`config.mk`:
```
export PLATFORM = asap7
export DESIGN_NAME = float64_mul_sig_core_flat
export DESIGN_NICKNAME = d
export VERILOG_FILES = /design/src/rtl/float64_mul_sig_core_pkg.sv /design/src/rtl/float64_mul_sig_core_if.sv /design/src/rtl/float64_mul_sig_core_normalize.sv /design/src/rtl/float64_mul_sig_core.sv /design/src/flat_wrapper.sv
export SDC_FILE = /design/constraint.sdc
export NUM_CORES = 2
export LEC_CHECK = 0
export ABC_AREA = 1
export ABC_CLOCK_PERIOD_IN_PS = 970
export BUFFER_PORTS_ARGS = -buffer_cell BUFx2_ASAP7_75t_R
export CAP_MARGIN = 20
export CORE_MARGIN = 1
export CORE_UTILIZATION = 30
export CORNER = BC
export CTS_CLUSTER_DIAMETER = 50
export CTS_CLUSTER_SIZE = 16
export DETAILED_ROUTE_END_ITERATION = 10
export GPL_TIMING_DRIVEN = 0
export HOLD_SLACK_MARGIN = 12.0
export SYNTH_ARGS = -nofsm -noshare
export SYNTH_HDL_FRONTEND = slang
export SYNTH_SLANG_ARGS = --single-unit
```
`constraint.sdc`:
```
# times in ps, capacitances in fF
create_clock -name ap_clk -period 970 [get_ports ap_clk]
set_input_delay 97 -clock ap_clk [delete_from_list [all_inputs] [get_ports ap_clk]]
set_output_delay 97 -clock ap_clk [all_outputs]
set_load 0.5 [all_outputs]
```
`src/rtl/float64_mul_sig_core_pkg.sv`:
```
// Shared constants, state encoding and operand classification for the
// float64 significand-multiply front end.
package float64_pkg;

    localparam int MUL_CHUNK = 16;
    localparam int MUL_STEPS = 64 / MUL_CHUNK;

    localparam logic [31:0] FLAG_INEXACT   = 32'd1;
    localparam logic [31:0] FLAG_UNDERFLOW = 32'd2;
    localparam logic [31:0] FLAG_OVERFLOW  = 32'd4;
    localparam logic [31:0] FLAG_DIVBYZERO = 32'd8;
    localparam logic [31:0] FLAG_INVALID   = 32'd16;

    localparam logic [63:0] DEFAULT_NAN = 64'h7FFF_FFFF_FFFF_FFFF;
    localparam logic [12:0] EXP_BIAS    = 13'd1023;
    localparam logic [10:0] EXP_MAX     = 11'h7FF;

    typedef enum logic [2:0] {
        ST_IDLE,
        ST_NORM,
        ST_MUL,
        ST_FIN,
        ST_DONE
    } state_t;

    typedef struct packed {
        logic is_nan;
        logic is_snan;
        logic is_inf;
        logic is_zero;
    } fclass_t;

    function automatic fclass_t classify(input logic [63:0] x);
        fclass_t c;
        c.is_nan  = (x[62:52] == EXP_MAX) && (x[51:0] != 52'd0);
        c.is_snan = c.is_nan && !x[51];
        c.is_inf  = (x[62:52] == EXP_MAX) && (x[51:0] == 52'd0);
        c.is_zero = (x[62:0] == 63'd0);
        return c;
    endfunction

endpackage

```
`src/rtl/float64_mul_sig_core_if.sv`:
```
// Start/done handshake, operands, flags and unrounded/bypass results of the
// float64 significand-multiply stage.
interface float64_mul_sig_core_if;
    logic        ap_start;
    logic        ap_done;
    logic        ap_idle;
    logic        ap_ready;
    logic [63:0] a;
    logic [63:0] b;
    logic [31:0] float_exception_flag_i;
    logic [31:0] float_exception_flag_o;
    logic        float_exception_flag_o_ap_vld;
    logic        zSign;
    logic [12:0] zExp;
    logic [63:0] zSig;
    logic        bypass;
    logic [63:0] ap_return_bypass;

    modport master (
        output ap_start, a, b, float_exception_flag_i,
        input  ap_done, ap_idle, ap_ready, float_exception_flag_o,
               float_exception_flag_o_ap_vld, zSign, zExp, zSig, bypass,
               ap_return_bypass
    );

    modport slave (
        input  ap_start, a, b, float_exception_flag_i,
        output ap_done, ap_idle, ap_ready, float_exception_flag_o,
               float_exception_flag_o_ap_vld, zSign, zExp, zSig, bypass,
               ap_return_bypass
    );
endinterface

```
`src/rtl/float64_mul_sig_core_normalize.sv`:
```
// Subnormal normalisation: shifts the fraction so its leading one lands on the
// hidden-bit position (bit 52) and returns the matching 13-bit exponent.
module normalize_subnormal64 (
    input  logic [51:0] frac,
    output logic [63:0] sig,
    output logic [12:0] exp13
);
    logic [63:0] x;
    logic [6:0]  lz;
    logic [6:0]  sc;

    assign x = {12'd0, frac};

    // Ascending scan: the highest set bit is the last to overwrite lz.
    always_comb begin
        lz = 7'd64;
        for (int i = 0; i < 64; i++) begin
            if (x[i]) begin
                lz = 7'(63 - i);
            end
        end
    end

    assign sc    = lz - 7'd11;
    assign sig   = x << sc;
    assign exp13 = 13'd1 - {6'd0, sc};
endmodule

```
`src/rtl/float64_mul_sig_core.sv`:
```
// float64 multiply front end: special-case bypass, operand normalisation and a
// 64x16 shift-accumulate significand product feeding round-and-pack.
module float64_mul_sig_core
    import float64_pkg::*;
(
    input  logic                   ap_clk,
    input  logic                   ap_rst_n,
    float64_mul_sig_core_if.slave  bus
);
    state_t         state_reg;
    logic [62:0]    a_reg;
    logic [62:0]    b_reg;
    logic [31:0]    flag_in_reg;
    logic [31:0]    raised_reg;
    logic [63:0]    a_sig_reg;
    logic [63:0]    b_sig_reg;
    logic [12:0]    exp_reg;
    logic [127:0]   acc_reg;
    logic [1:0]     cnt_reg;
    logic           done_reg;
    logic           vld_reg;
    logic           zsign_reg;
    logic [12:0]    zexp_reg;
    logic [63:0]    zsig_reg;
    logic           bypass_reg;
    logic [63:0]    ret_reg;

    fclass_t        cls_a;
    fclass_t        cls_b;
    logic           special;
    logic [63:0]    spec_res;
    logic [31:0]    spec_flags;
    logic           prod_sign;

    always_comb begin
        cls_a      = classify(bus.a);
        cls_b      = classify(bus.b);
        prod_sign  = bus.a[63] ^ bus.b[63];
        special    = cls_a.is_nan | cls_b.is_nan | cls_a.is_inf | cls_b.is_inf
                   | cls_a.is_zero | cls_b.is_zero;
        spec_res   = 64'd0;
        spec_flags = 32'd0;
        if (cls_a.is_nan || cls_b.is_nan) begin
            spec_res = (cls_a.is_nan ? bus.a : bus.b) | (64'd1 << 51);
            if (cls_a.is_snan || cls_b.is_snan) begin
                spec_flags = FLAG_INVALID;
            end
        end else if ((cls_a.is_inf && cls_b.is_zero) || (cls_a.is_zero && cls_b.is_inf)) begin
            spec_res   = DEFAULT_NAN;
            spec_flags = FLAG_INVALID;
        end else if (cls_a.is_inf || cls_b.is_inf) begin
            spec_res = {prod_sign, EXP_MAX, 52'd0};
        end else begin
            spec_res = {prod_sign, 63'd0};
        end
    end

    logic [62:0] op_word [2];
    logic [63:0] op_sig  [2];
    logic [12:0] op_exp  [2];

    assign op_word[0] = a_reg;
    assign op_word[1] = b_reg;

    genvar gi;
    generate
        for (gi = 0; gi < 2; gi++) begin : g_norm
            logic [63:0] sub_sig;
            logic [12:0] sub_exp;
            logic        is_sub;

            normalize_subnormal64 u_norm (
                .frac  (op_word[gi][51:0]),
                .sig   (sub_sig),
                .exp13 (sub_exp)
            );

            // Zero operands never reach NORM, so exp==0 here means subnormal.
            assign is_sub      = (op_word[gi][62:52] == 11'd0);
            assign op_sig[gi]  = is_sub ? sub_sig : {11'd0, 1'b1, op_word[gi][51:0]};
            assign op_exp[gi]  = is_sub ? sub_exp : {2'd0, op_word[gi][62:52]};
        end
    endgenerate

    logic [79:0]  mul_prod;
    logic [127:0] mul_term;
    logic [63:0]  fin_sig;
    logic         fin_norm;

    // b_sig_reg is shifted down each MUL cycle, so its low chunk is always current.
    assign mul_prod = {16'd0, a_sig_reg} * {64'd0, b_sig_reg[MUL_CHUNK-1:0]};
    assign mul_term = {48'd0, mul_prod} << {cnt_reg, 4'd0};
    assign fin_sig  = acc_reg[127:64] | {63'd0, (acc_reg[63:0] != 64'd0)};
    assign fin_norm = ~fin_sig[63] & ~fin_sig[62];

    always_ff @(posedge ap_clk or negedge ap_rst_n) begin
        if (!ap_rst_n) begin
            state_reg   <= ST_IDLE;
            a_reg       <= '0;
            b_reg       <= '0;
            flag_in_reg <= '0;
            raised_reg  <= '0;
            a_sig_reg   <= '0;
            b_sig_reg   <= '0;
            exp_reg     <= '0;
            acc_reg     <= '0;
            cnt_reg     <= '0;
            done_reg    <= 1'b0;
            vld_reg     <= 1'b0;
            zsign_reg   <= 1'b0;
            zexp_reg    <= '0;
            zsig_reg    <= '0;
            bypass_reg  <= 1'b0;
            ret_reg     <= '0;
        end else begin
            done_reg <= 1'b0;
            vld_reg  <= 1'b0;
            case (state_reg)
                ST_IDLE: begin
                    if (bus.ap_start) begin
                        a_reg       <= bus.a[62:0];
                        b_reg       <= bus.b[62:0];
                        flag_in_reg <= bus.float_exception_flag_i;
                        zsign_reg   <= prod_sign;
                        zexp_reg    <= '0;
                        zsig_reg    <= '0;
                        if (special) begin
                            bypass_reg <= 1'b1;
                            ret_reg    <= spec_res;
                            raised_reg <= spec_flags;
                            done_reg   <= 1'b1;
                            vld_reg    <= (spec_flags != 32'd0);
                            state_reg  <= ST_DONE;
                        end else begin
                            bypass_reg <= 1'b0;
                            ret_reg    <= '0;
                            raised_reg <= '0;
                            state_reg  <= ST_NORM;
                        end
                    end
                end
                ST_NORM: begin
                    a_sig_reg <= op_sig[0] << 10;
                    b_sig_reg <= op_sig[1] << 11;
                    exp_reg   <= op_exp[0] + op_exp[1] - EXP_BIAS;
                    acc_reg   <= '0;
                    cnt_reg   <= '0;
                    state_reg <= ST_MUL;
                end
                ST_MUL: begin
                    acc_reg   <= acc_reg + mul_term;
                    b_sig_reg <= b_sig_reg >> MUL_CHUNK;
                    cnt_reg   <= cnt_reg + 2'd1;
                    if (cnt_reg == 2'(MUL_STEPS - 1)) begin
                        state_reg <= ST_FIN;
                    end
                end
                ST_FIN: begin
                    zsig_reg  <= fin_norm ? (fin_sig << 1) : fin_sig;
                    zexp_reg  <= fin_norm ? (exp_reg - 13'd1) : exp_reg;
                    done_reg  <= 1'b1;
                    state_reg <= ST_DONE;
                end
                ST_DONE: begin
                    state_reg <= ST_IDLE;
                end
                default: begin
                    state_reg <= ST_IDLE;
                end
            endcase
        end
    end

    assign bus.ap_done                       = done_reg;
    assign bus.ap_ready                      = done_reg;
    assign bus.ap_idle                       = (state_reg == ST_IDLE) && !bus.ap_start;
    assign bus.float_exception_flag_o        = (state_reg == ST_DONE) ? (flag_in_reg | raised_reg)
                                                                      : bus.float_exception_flag_i;
    assign bus.float_exception_flag_o_ap_vld = vld_reg;
    assign bus.zSign                         = zsign_reg;
    assign bus.zExp                          = zexp_reg;
    assign bus.zSig                          = zsig_reg;
    assign bus.bypass                        = bypass_reg;
    assign bus.ap_return_bypass              = ret_reg;
endmodule
```
`src/flat_wrapper.sv`:
```
// flat-port wrapper written by rule: the top's interface ports become plain ports
module float64_mul_sig_core_flat import float64_pkg::*;
  (ap_clk, ap_rst_n, bus_ap_start, bus_a, bus_b, bus_float_exception_flag_i, bus_ap_done, bus_ap_idle, bus_ap_ready, bus_float_exception_flag_o, bus_float_exception_flag_o_ap_vld, bus_zSign, bus_zExp, bus_zSig, bus_bypass, bus_ap_return_bypass);
  float64_mul_sig_core_if bus_i ();
  input  logic ap_clk;
  input  logic ap_rst_n;
  input wire logic [$bits(bus_i.ap_start)-1:0] bus_ap_start;
  input wire logic [$bits(bus_i.a)-1:0] bus_a;
  input wire logic [$bits(bus_i.b)-1:0] bus_b;
  input wire logic [$bits(bus_i.float_exception_flag_i)-1:0] bus_float_exception_flag_i;
  output wire logic [$bits(bus_i.ap_done)-1:0] bus_ap_done;
  output wire logic [$bits(bus_i.ap_idle)-1:0] bus_ap_idle;
  output wire logic [$bits(bus_i.ap_ready)-1:0] bus_ap_ready;
  output wire logic [$bits(bus_i.float_exception_flag_o)-1:0] bus_float_exception_flag_o;
  output wire logic [$bits(bus_i.float_exception_flag_o_ap_vld)-1:0] bus_float_exception_flag_o_ap_vld;
  output wire logic [$bits(bus_i.zSign)-1:0] bus_zSign;
  output wire logic [$bits(bus_i.zExp)-1:0] bus_zExp;
  output wire logic [$bits(bus_i.zSig)-1:0] bus_zSig;
  output wire logic [$bits(bus_i.bypass)-1:0] bus_bypass;
  output wire logic [$bits(bus_i.ap_return_bypass)-1:0] bus_ap_return_bypass;
  assign bus_i.ap_start = bus_ap_start;
  assign bus_i.a = bus_a;
  assign bus_i.b = bus_b;
  assign bus_i.float_exception_flag_i = bus_float_exception_flag_i;
  assign bus_ap_done = bus_i.ap_done;
  assign bus_ap_idle = bus_i.ap_idle;
  assign bus_ap_ready = bus_i.ap_ready;
  assign bus_float_exception_flag_o = bus_i.float_exception_flag_o;
  assign bus_float_exception_flag_o_ap_vld = bus_i.float_exception_flag_o_ap_vld;
  assign bus_zSign = bus_i.zSign;
  assign bus_zExp = bus_i.zExp;
  assign bus_zSig = bus_i.zSig;
  assign bus_bypass = bus_i.bypass;
  assign bus_ap_return_bypass = bus_i.ap_return_bypass;
  float64_mul_sig_core u_core (.ap_clk(ap_clk), .ap_rst_n(ap_rst_n), .bus(bus_i));
endmodule
```
# After elaboration in Yosys (flattened, before gate mapping)
# Cells that the tools add are included.
dict set report word_totals {
  ff_bits 599
  output_inout_bits 179
  elab_cells 219
}
dict set report op_classes {
  addsub 9
  mul 1
  eq_ne 9
  shifts 3
  n_mux 137
  bitwise_logic 11
  reduce_logical 32
}
# operator count
set op_table {}
lappend op_table {{$mux W7} 104}
lappend op_table {{$mux W64} 6}
lappend op_table {{$pmux W128 S2} 1}
lappend op_table {{$pmux W64 S2} 2}
lappend op_table {{$add A128 B128 Y128} 1}
lappend op_table {{$shl A80 B6 Y128} 1}
lappend op_table {{$logic_not A63 Y1} 2}
lappend op_table {{$logic_not A52 Y1} 2}
lappend op_table {{$reduce_bool A52 Y1} 2}
lappend op_table {{$mux W32} 3}
lappend op_table {{$mul A54 B16 Y70} 1}
lappend op_table {{$or A64 B1 Y64} 1}
lappend op_table {{$reduce_bool A64 Y1} 1}
lappend op_table {{$mux W63} 1}
lappend op_table {{$mux W54} 1}
lappend op_table {{$shl A52 B7 Y54} 1}
lappend op_table {{$mux W53} 1}
lappend op_table {{$shl A52 B7 Y53} 1}
lappend op_table {{$mux W13} 4}
lappend op_table {{$or A32 B32 Y32} 1}
lappend op_table {{$reduce_bool A32 Y1} 1}
lappend op_table {{$pmux W13 S2} 1}
lappend op_table {{$eq A11 B11 Y1 const B} 2}
lappend op_table {{$logic_not A11 Y1} 2}
lappend op_table {{other kinds (28)} 59}

# Logic depth before layout (Yosys ltp)
dict set report depth {
  depth_word 57
  mapped_depth 52
}

# Hierarchy
# From an unflattened synthesis, not the netlist that was laid out.
dict set report unflattened {
  hier_cells 10768
  area_unflattened_um2 1162.332
}
# module n_inst cells_per_inst area_per_inst_um2 seq_area_each_um2
set by_module_without_submodules {}
lappend by_module_without_submodules {float64_mul_sig_core 1 9014 995.377 207.736}
lappend by_module_without_submodules {{normalize_subnormal64 at u_core.g_norm[1].u_norm} 1 877 83.485 0.000}
lappend by_module_without_submodules {{normalize_subnormal64 at u_core.g_norm[0].u_norm} 1 877 83.470 0.000}

# Worst setup path after synthesis
# No wires, ideal clock.
dict set report synth_timing {
  path_kind {register to register}
  from {reg u_core.a_sig_reg[11]}
  to {reg u_core.acc_reg[124]}
  setup_ps 15.1
  t_arrival_ps 898.2
  slack_ps 56.8
  stages_incl_launch_ff 49
  period_less_slack_ps 913.2
  cell_sequence {DFFASRHQNx1 BUFx4f BUFx2 NOR2x1 XOR2x2 XOR2x2 FAx1 NOR2x1 FAx1 INVx1 FAx1 INVx1 FAx1 XOR2x1 INVx2 OA21x2 OA21x2 OA211x2 (+13 left out) XOR2x2 AOI21x1 NAND2x1 AND3x1 INVx1 NAND2x1 NOR2x1 NAND2x1 NOR2x1 AOI21x1 OAI21x1 AND2x2 OAI21x1 OAI21x1 AOI21x1 OAI21x1 AND2x2 OAI21x1}
}
dict set report synth_between {
  elab_chain_cells 4
}
# item line
set synth_rtl {}
lappend synth_rtl {{start: declaration} float64_mul_sig_core.sv:15} ;# logic [63:0] a_sig_reg;
lappend synth_rtl {{start signal: assignment} float64_mul_sig_core.sv:143} ;# a_sig_reg <= op_sig[0] << 10;
lappend synth_rtl {{$mul A54 B16 Y70} float64_mul_sig_core.sv:91} ;# assign mul_prod = {16'd0, a_sig_reg} * {64'd0, b_sig_reg[MUL_CHUNK-1:0]};
lappend synth_rtl {{$shl A80 B6 Y128} float64_mul_sig_core.sv:92} ;# assign mul_term = {48'd0, mul_prod} << {cnt_reg, 4'd0};
lappend synth_rtl {{$add A128 B128 Y128} float64_mul_sig_core.sv:151} ;# acc_reg <= acc_reg + mul_term;
lappend synth_rtl {{$pmux W128 S2} float64_mul_sig_core.sv:118} ;# case (state_reg)
lappend synth_rtl {{end signal: assignment} float64_mul_sig_core.sv:151}
lappend synth_rtl {{end: declaration} float64_mul_sig_core.sv:18} ;# logic [127:0] acc_reg;
# Every way passes these cells.
# A chain may end at the register's enable or synchronous reset.

# Final worst setup path
dict set report layout_timing {
  from {reg u_core.a_sig_reg[11]}
  to {reg u_core.acc_reg[116]}
}
# The elaborated chain is that of the path after synthesis.

==> results.py <==
metrics = {
    "critical_path": {
        "end_kind": "register",
        "critPathLaunchType": "register",
        "crit_slowest_cell": "FAx1",
        "worstSetupPathType": "register to register",
        "cp_slowest_stage_delay_ps": 41,
        "crit_arrival_ps": 1020,
        "crit_top_cell": "OAI21x1",
        "worst-r2r-cell-count": 50,
        "cp_data_required_time_ps": 1029,
        "worst-path-max-fanout": 17,
    },
    "place": {
        "place.gp.congestion": 0.649,
        "portBuffers": 341,
        "placed_cells": 11400,
        "place_area_um2": 1140,
        "post-dp-hpwl_mm": 27.4,
    },
    "yosys": {
        "syn_avg_cell_area_um2": 0.109,
        "syn-instance-count": 9810,
        "ys_seq_elements": 547,
        "synth_area_leaders": "DFFASRHQNx1, FAx1, NOR2x1, INVx1, AO21x1",
        "synth_top_cell_area_share": 0.194,
        "synthArstFlopShare": 1.00,
        "synth_top_flop_cell": "DFFASRHQNx1",
        "syn_area_um2": 1070,
        "yosysSeqAreaShare": 0.194,
        "yosysWarnings": 1,
        "ys_types": 50,
        "yosysTopAreaCell": "DFFASRHQNx1",
    },
    "worst_hold_path": {
        "holdPathStages": 2,
        "min_path_type": "primary input to register",
    },
    "sta": {
        "fin_crit_ps": 961,
        "max_freq_mhz": 1040,
        "setup_viol_count_final": 0,
        "worstMarginPinSlew_ps": 299,
        "whs_ps": 31.7,
        "hold_viol": 0,
        "slew_viol_final": 0,
        "min_period_over_period": 0.990,
        "rsz0062_at_grt": "true",
        "tns_ps": 0,
        "skew_ps": 12.3,
        "max-slew-margin-rel": 0.0648,
    },
    "drt": {
        "vias_per_cell": 7.26,
        "route.vias.total": 84800,
        "drc": 0,
        "drt.antenna.violating_nets": 0,
        "drt-pass1-iter-count": 4,
        "wirelength_mm": 32.0,
        "wl_per_cell_um": 2.74,
        "first_iter_violations": 2064,
    },
    "final_layout": {
        "largest_reg_flops": 118,
        "nFillCells": 17700,
        "layout-drive-gt1-share": 0.233,
        "stdcell_area_um2": 1190,
        "area_growth_pct": 11.1,
        "final_nets": 11900,
        "fin_cells": 11700,
        "antenna_cells": 0,
    },
    "global_routing": {
        "grt_pass1_vias": 74900,
        "gr-usage-all-layers": 0.0983,
        "overflow": 0,
        "grt_max_degree": 109,
        "grt_pass1_wl_mm": 46.3,
    },
    "die": {
        "die-width_um": 61.7,
        "dieHeight_um": 61.7,
        "start_util": 0.302,
        "core_um2": 3540,
        "die_area_um2": 3810,
        "num_rows": 220,
        "io_pins": 342,
    },
    "flow_run": {
        "max-cap-violations": 0,
    },
    "run_status": {
        "status": "complete, no violations",
    },
    "clock_network": {
        "clk_path_buf_depth": 3,
        "clock_sinks": 547,
        "h-tree-depth": 2,
        "cts_made_buffers": 40,
        "cts-root-buf": "BUFx16f",
        "insertion_delay_ps": 82,
        "path_clk_slew_ps": 11,
        "cts_tree": "done",
    },
}
==> Yosys cell counts (31+ instances only) <==
library cell	n
AND2x2	516
AND3x1	245
AND4x1	41
AO21x1	946
AO221x1	85
AO32x1	117
AOI21x1	348
AOI22x1	38
BUFx2	580
DFFASRHQNx1	547
FAx1	715
INVx1	2248
NAND2x1	500
NOR2x1	1570
OA211x2	31
OA21x2	246
OAI21x1	305
OAI22x1	122
OR2x2	42
XNOR2x2	59
XOR2x2	281
==> critical path, delay by kind of cell (launching register included) <==
| family | cells | cell delay [ps] |
|---|---|---|
| flops | 1 | 39 |
| fa+ha+maj | 3 | 103 |
| compound gates | 22 | 359 |
| xor+xnor | 5 | 119 |
| simple gates | 10 | 129 |
| buf+inv | 10 | 167 |
==> per-stage QoR <==
stage               worst slack (ps)  utilization
CTS                            -2.97        0.331
global route                   -20.9        0.336
floorplan                       56.8            -
detailed placement             -67.3        0.322
global placement                -131        0.321
finish                          9.32        0.336
==> placed cells by master (no fill, tap or decap), drive strengths merged, types with 7 or more instances in the layout <==
| master | Yosys | final |
|---|---|---|
| NOR3 | 16 | 16 |
| OR3 | 7 | 7 |
| FA | 715 | 715 |
| AND2 | 519 | 519 |
| AO21 | 948 | 948 |
| AO22 | 22 | 22 |
| OAI22 | 122 | 122 |
| NAND2 | 514 | 514 |
| OA211 | 31 | 31 |
| AND5 | 26 | 26 |
| NOR2 | 1579 | 1579 |
| XOR2 | 283 | 283 |
| AOI21 | 348 | 348 |
| MAJ | 11 | 11 |
| OR5 | 10 | 10 |
| AO221 | 85 | 85 |
| OA21 | 246 | 246 |
| OAI21 | 305 | 305 |
| DFFASRHQN | 547 | 547 |
| AO32 | 117 | 117 |
| NAND3 | 16 | 16 |
| AOI22 | 38 | 38 |
| INV | 2264 | 2265 |
| OR2 | 42 | 42 |
| OR4 | 25 | 25 |
| XNOR2 | 63 | 63 |
| TIEHI | 1 | 547 |
| AND4 | 41 | 41 |
| BUF | 594 | 1257 |
| AND3 | 247 | 247 |
| AOI221 | 14 | 14 |
| OA22 | 7 | 7 |
==> cell type report <==
cell class	instances	area [um^2]	area share
Tap cell	662	19.3	0.0162
Multi-Input combinational cell	6403	723	0.608
Inverter	2264	99.4	0.0835
Tie cell	548	24.0	0.0201
Buffer	590	47.8	0.0402
Clock inverter	4	1.60	0.00135
Clock buffer	40	16.9	0.0142
Sequential cell	547	207	0.174
Timing Repair Buffer	627	50.6	0.0425
==> path summary, 6_finish.rpt <==
path / start / to / slack, ps
worst max-delay path: u_core.a_sig_reg[11] / u_core.acc_reg[116] / 9
worst min-delay path: bus_a[11] / u_core.a_reg[11] / 32
worst max register to register: u_core.a_sig_reg[11] / u_core.acc_reg[116] / 9
worst min register to register: u_core.b_sig_reg[16] / u_core.b_sig_reg[0] / 38
max in group asynchronous: ap_rst_n / u_core.acc_reg[116] / 581
min in group asynchronous: ap_rst_n / u_core.flag_in_reg[16] / 42
==> layer usage <==
layer / track usage / up-vias / wire (um)
M1: - / 30500 / -
M4: 0.0314 / 506 / 4120
M7: 0 / - / 0
M3: 0.199 / 5642 / 15500
M6: 0 / 0 / 1
M2: 0.229 / 48200 / 11300
M5: 0.0203 / 8 / 1080
==> repair_timing <==
action | CTS | global route
hold buffers | 69 | 0
endpoints found under the hold margin | 86 | 0
gates resized for setup | 101 | 129
pin swaps | 73 | 176
endpoints found under the setup margin | 56 | 47
setup buffers | 65 | 147
==> logic make-up after synthesis <==
logic type,synth area share
other cells,0.0000817
fa+ha+maj,0.138
compound gates,0.229
simple gates,0.254
flops,0.194
buf+inv,0.134
xor+xnor,0.0519
Power is left out: the tool's default activity adds up to more than one toggle a clock period on the data nets, which glitch-free logic cannot reach.
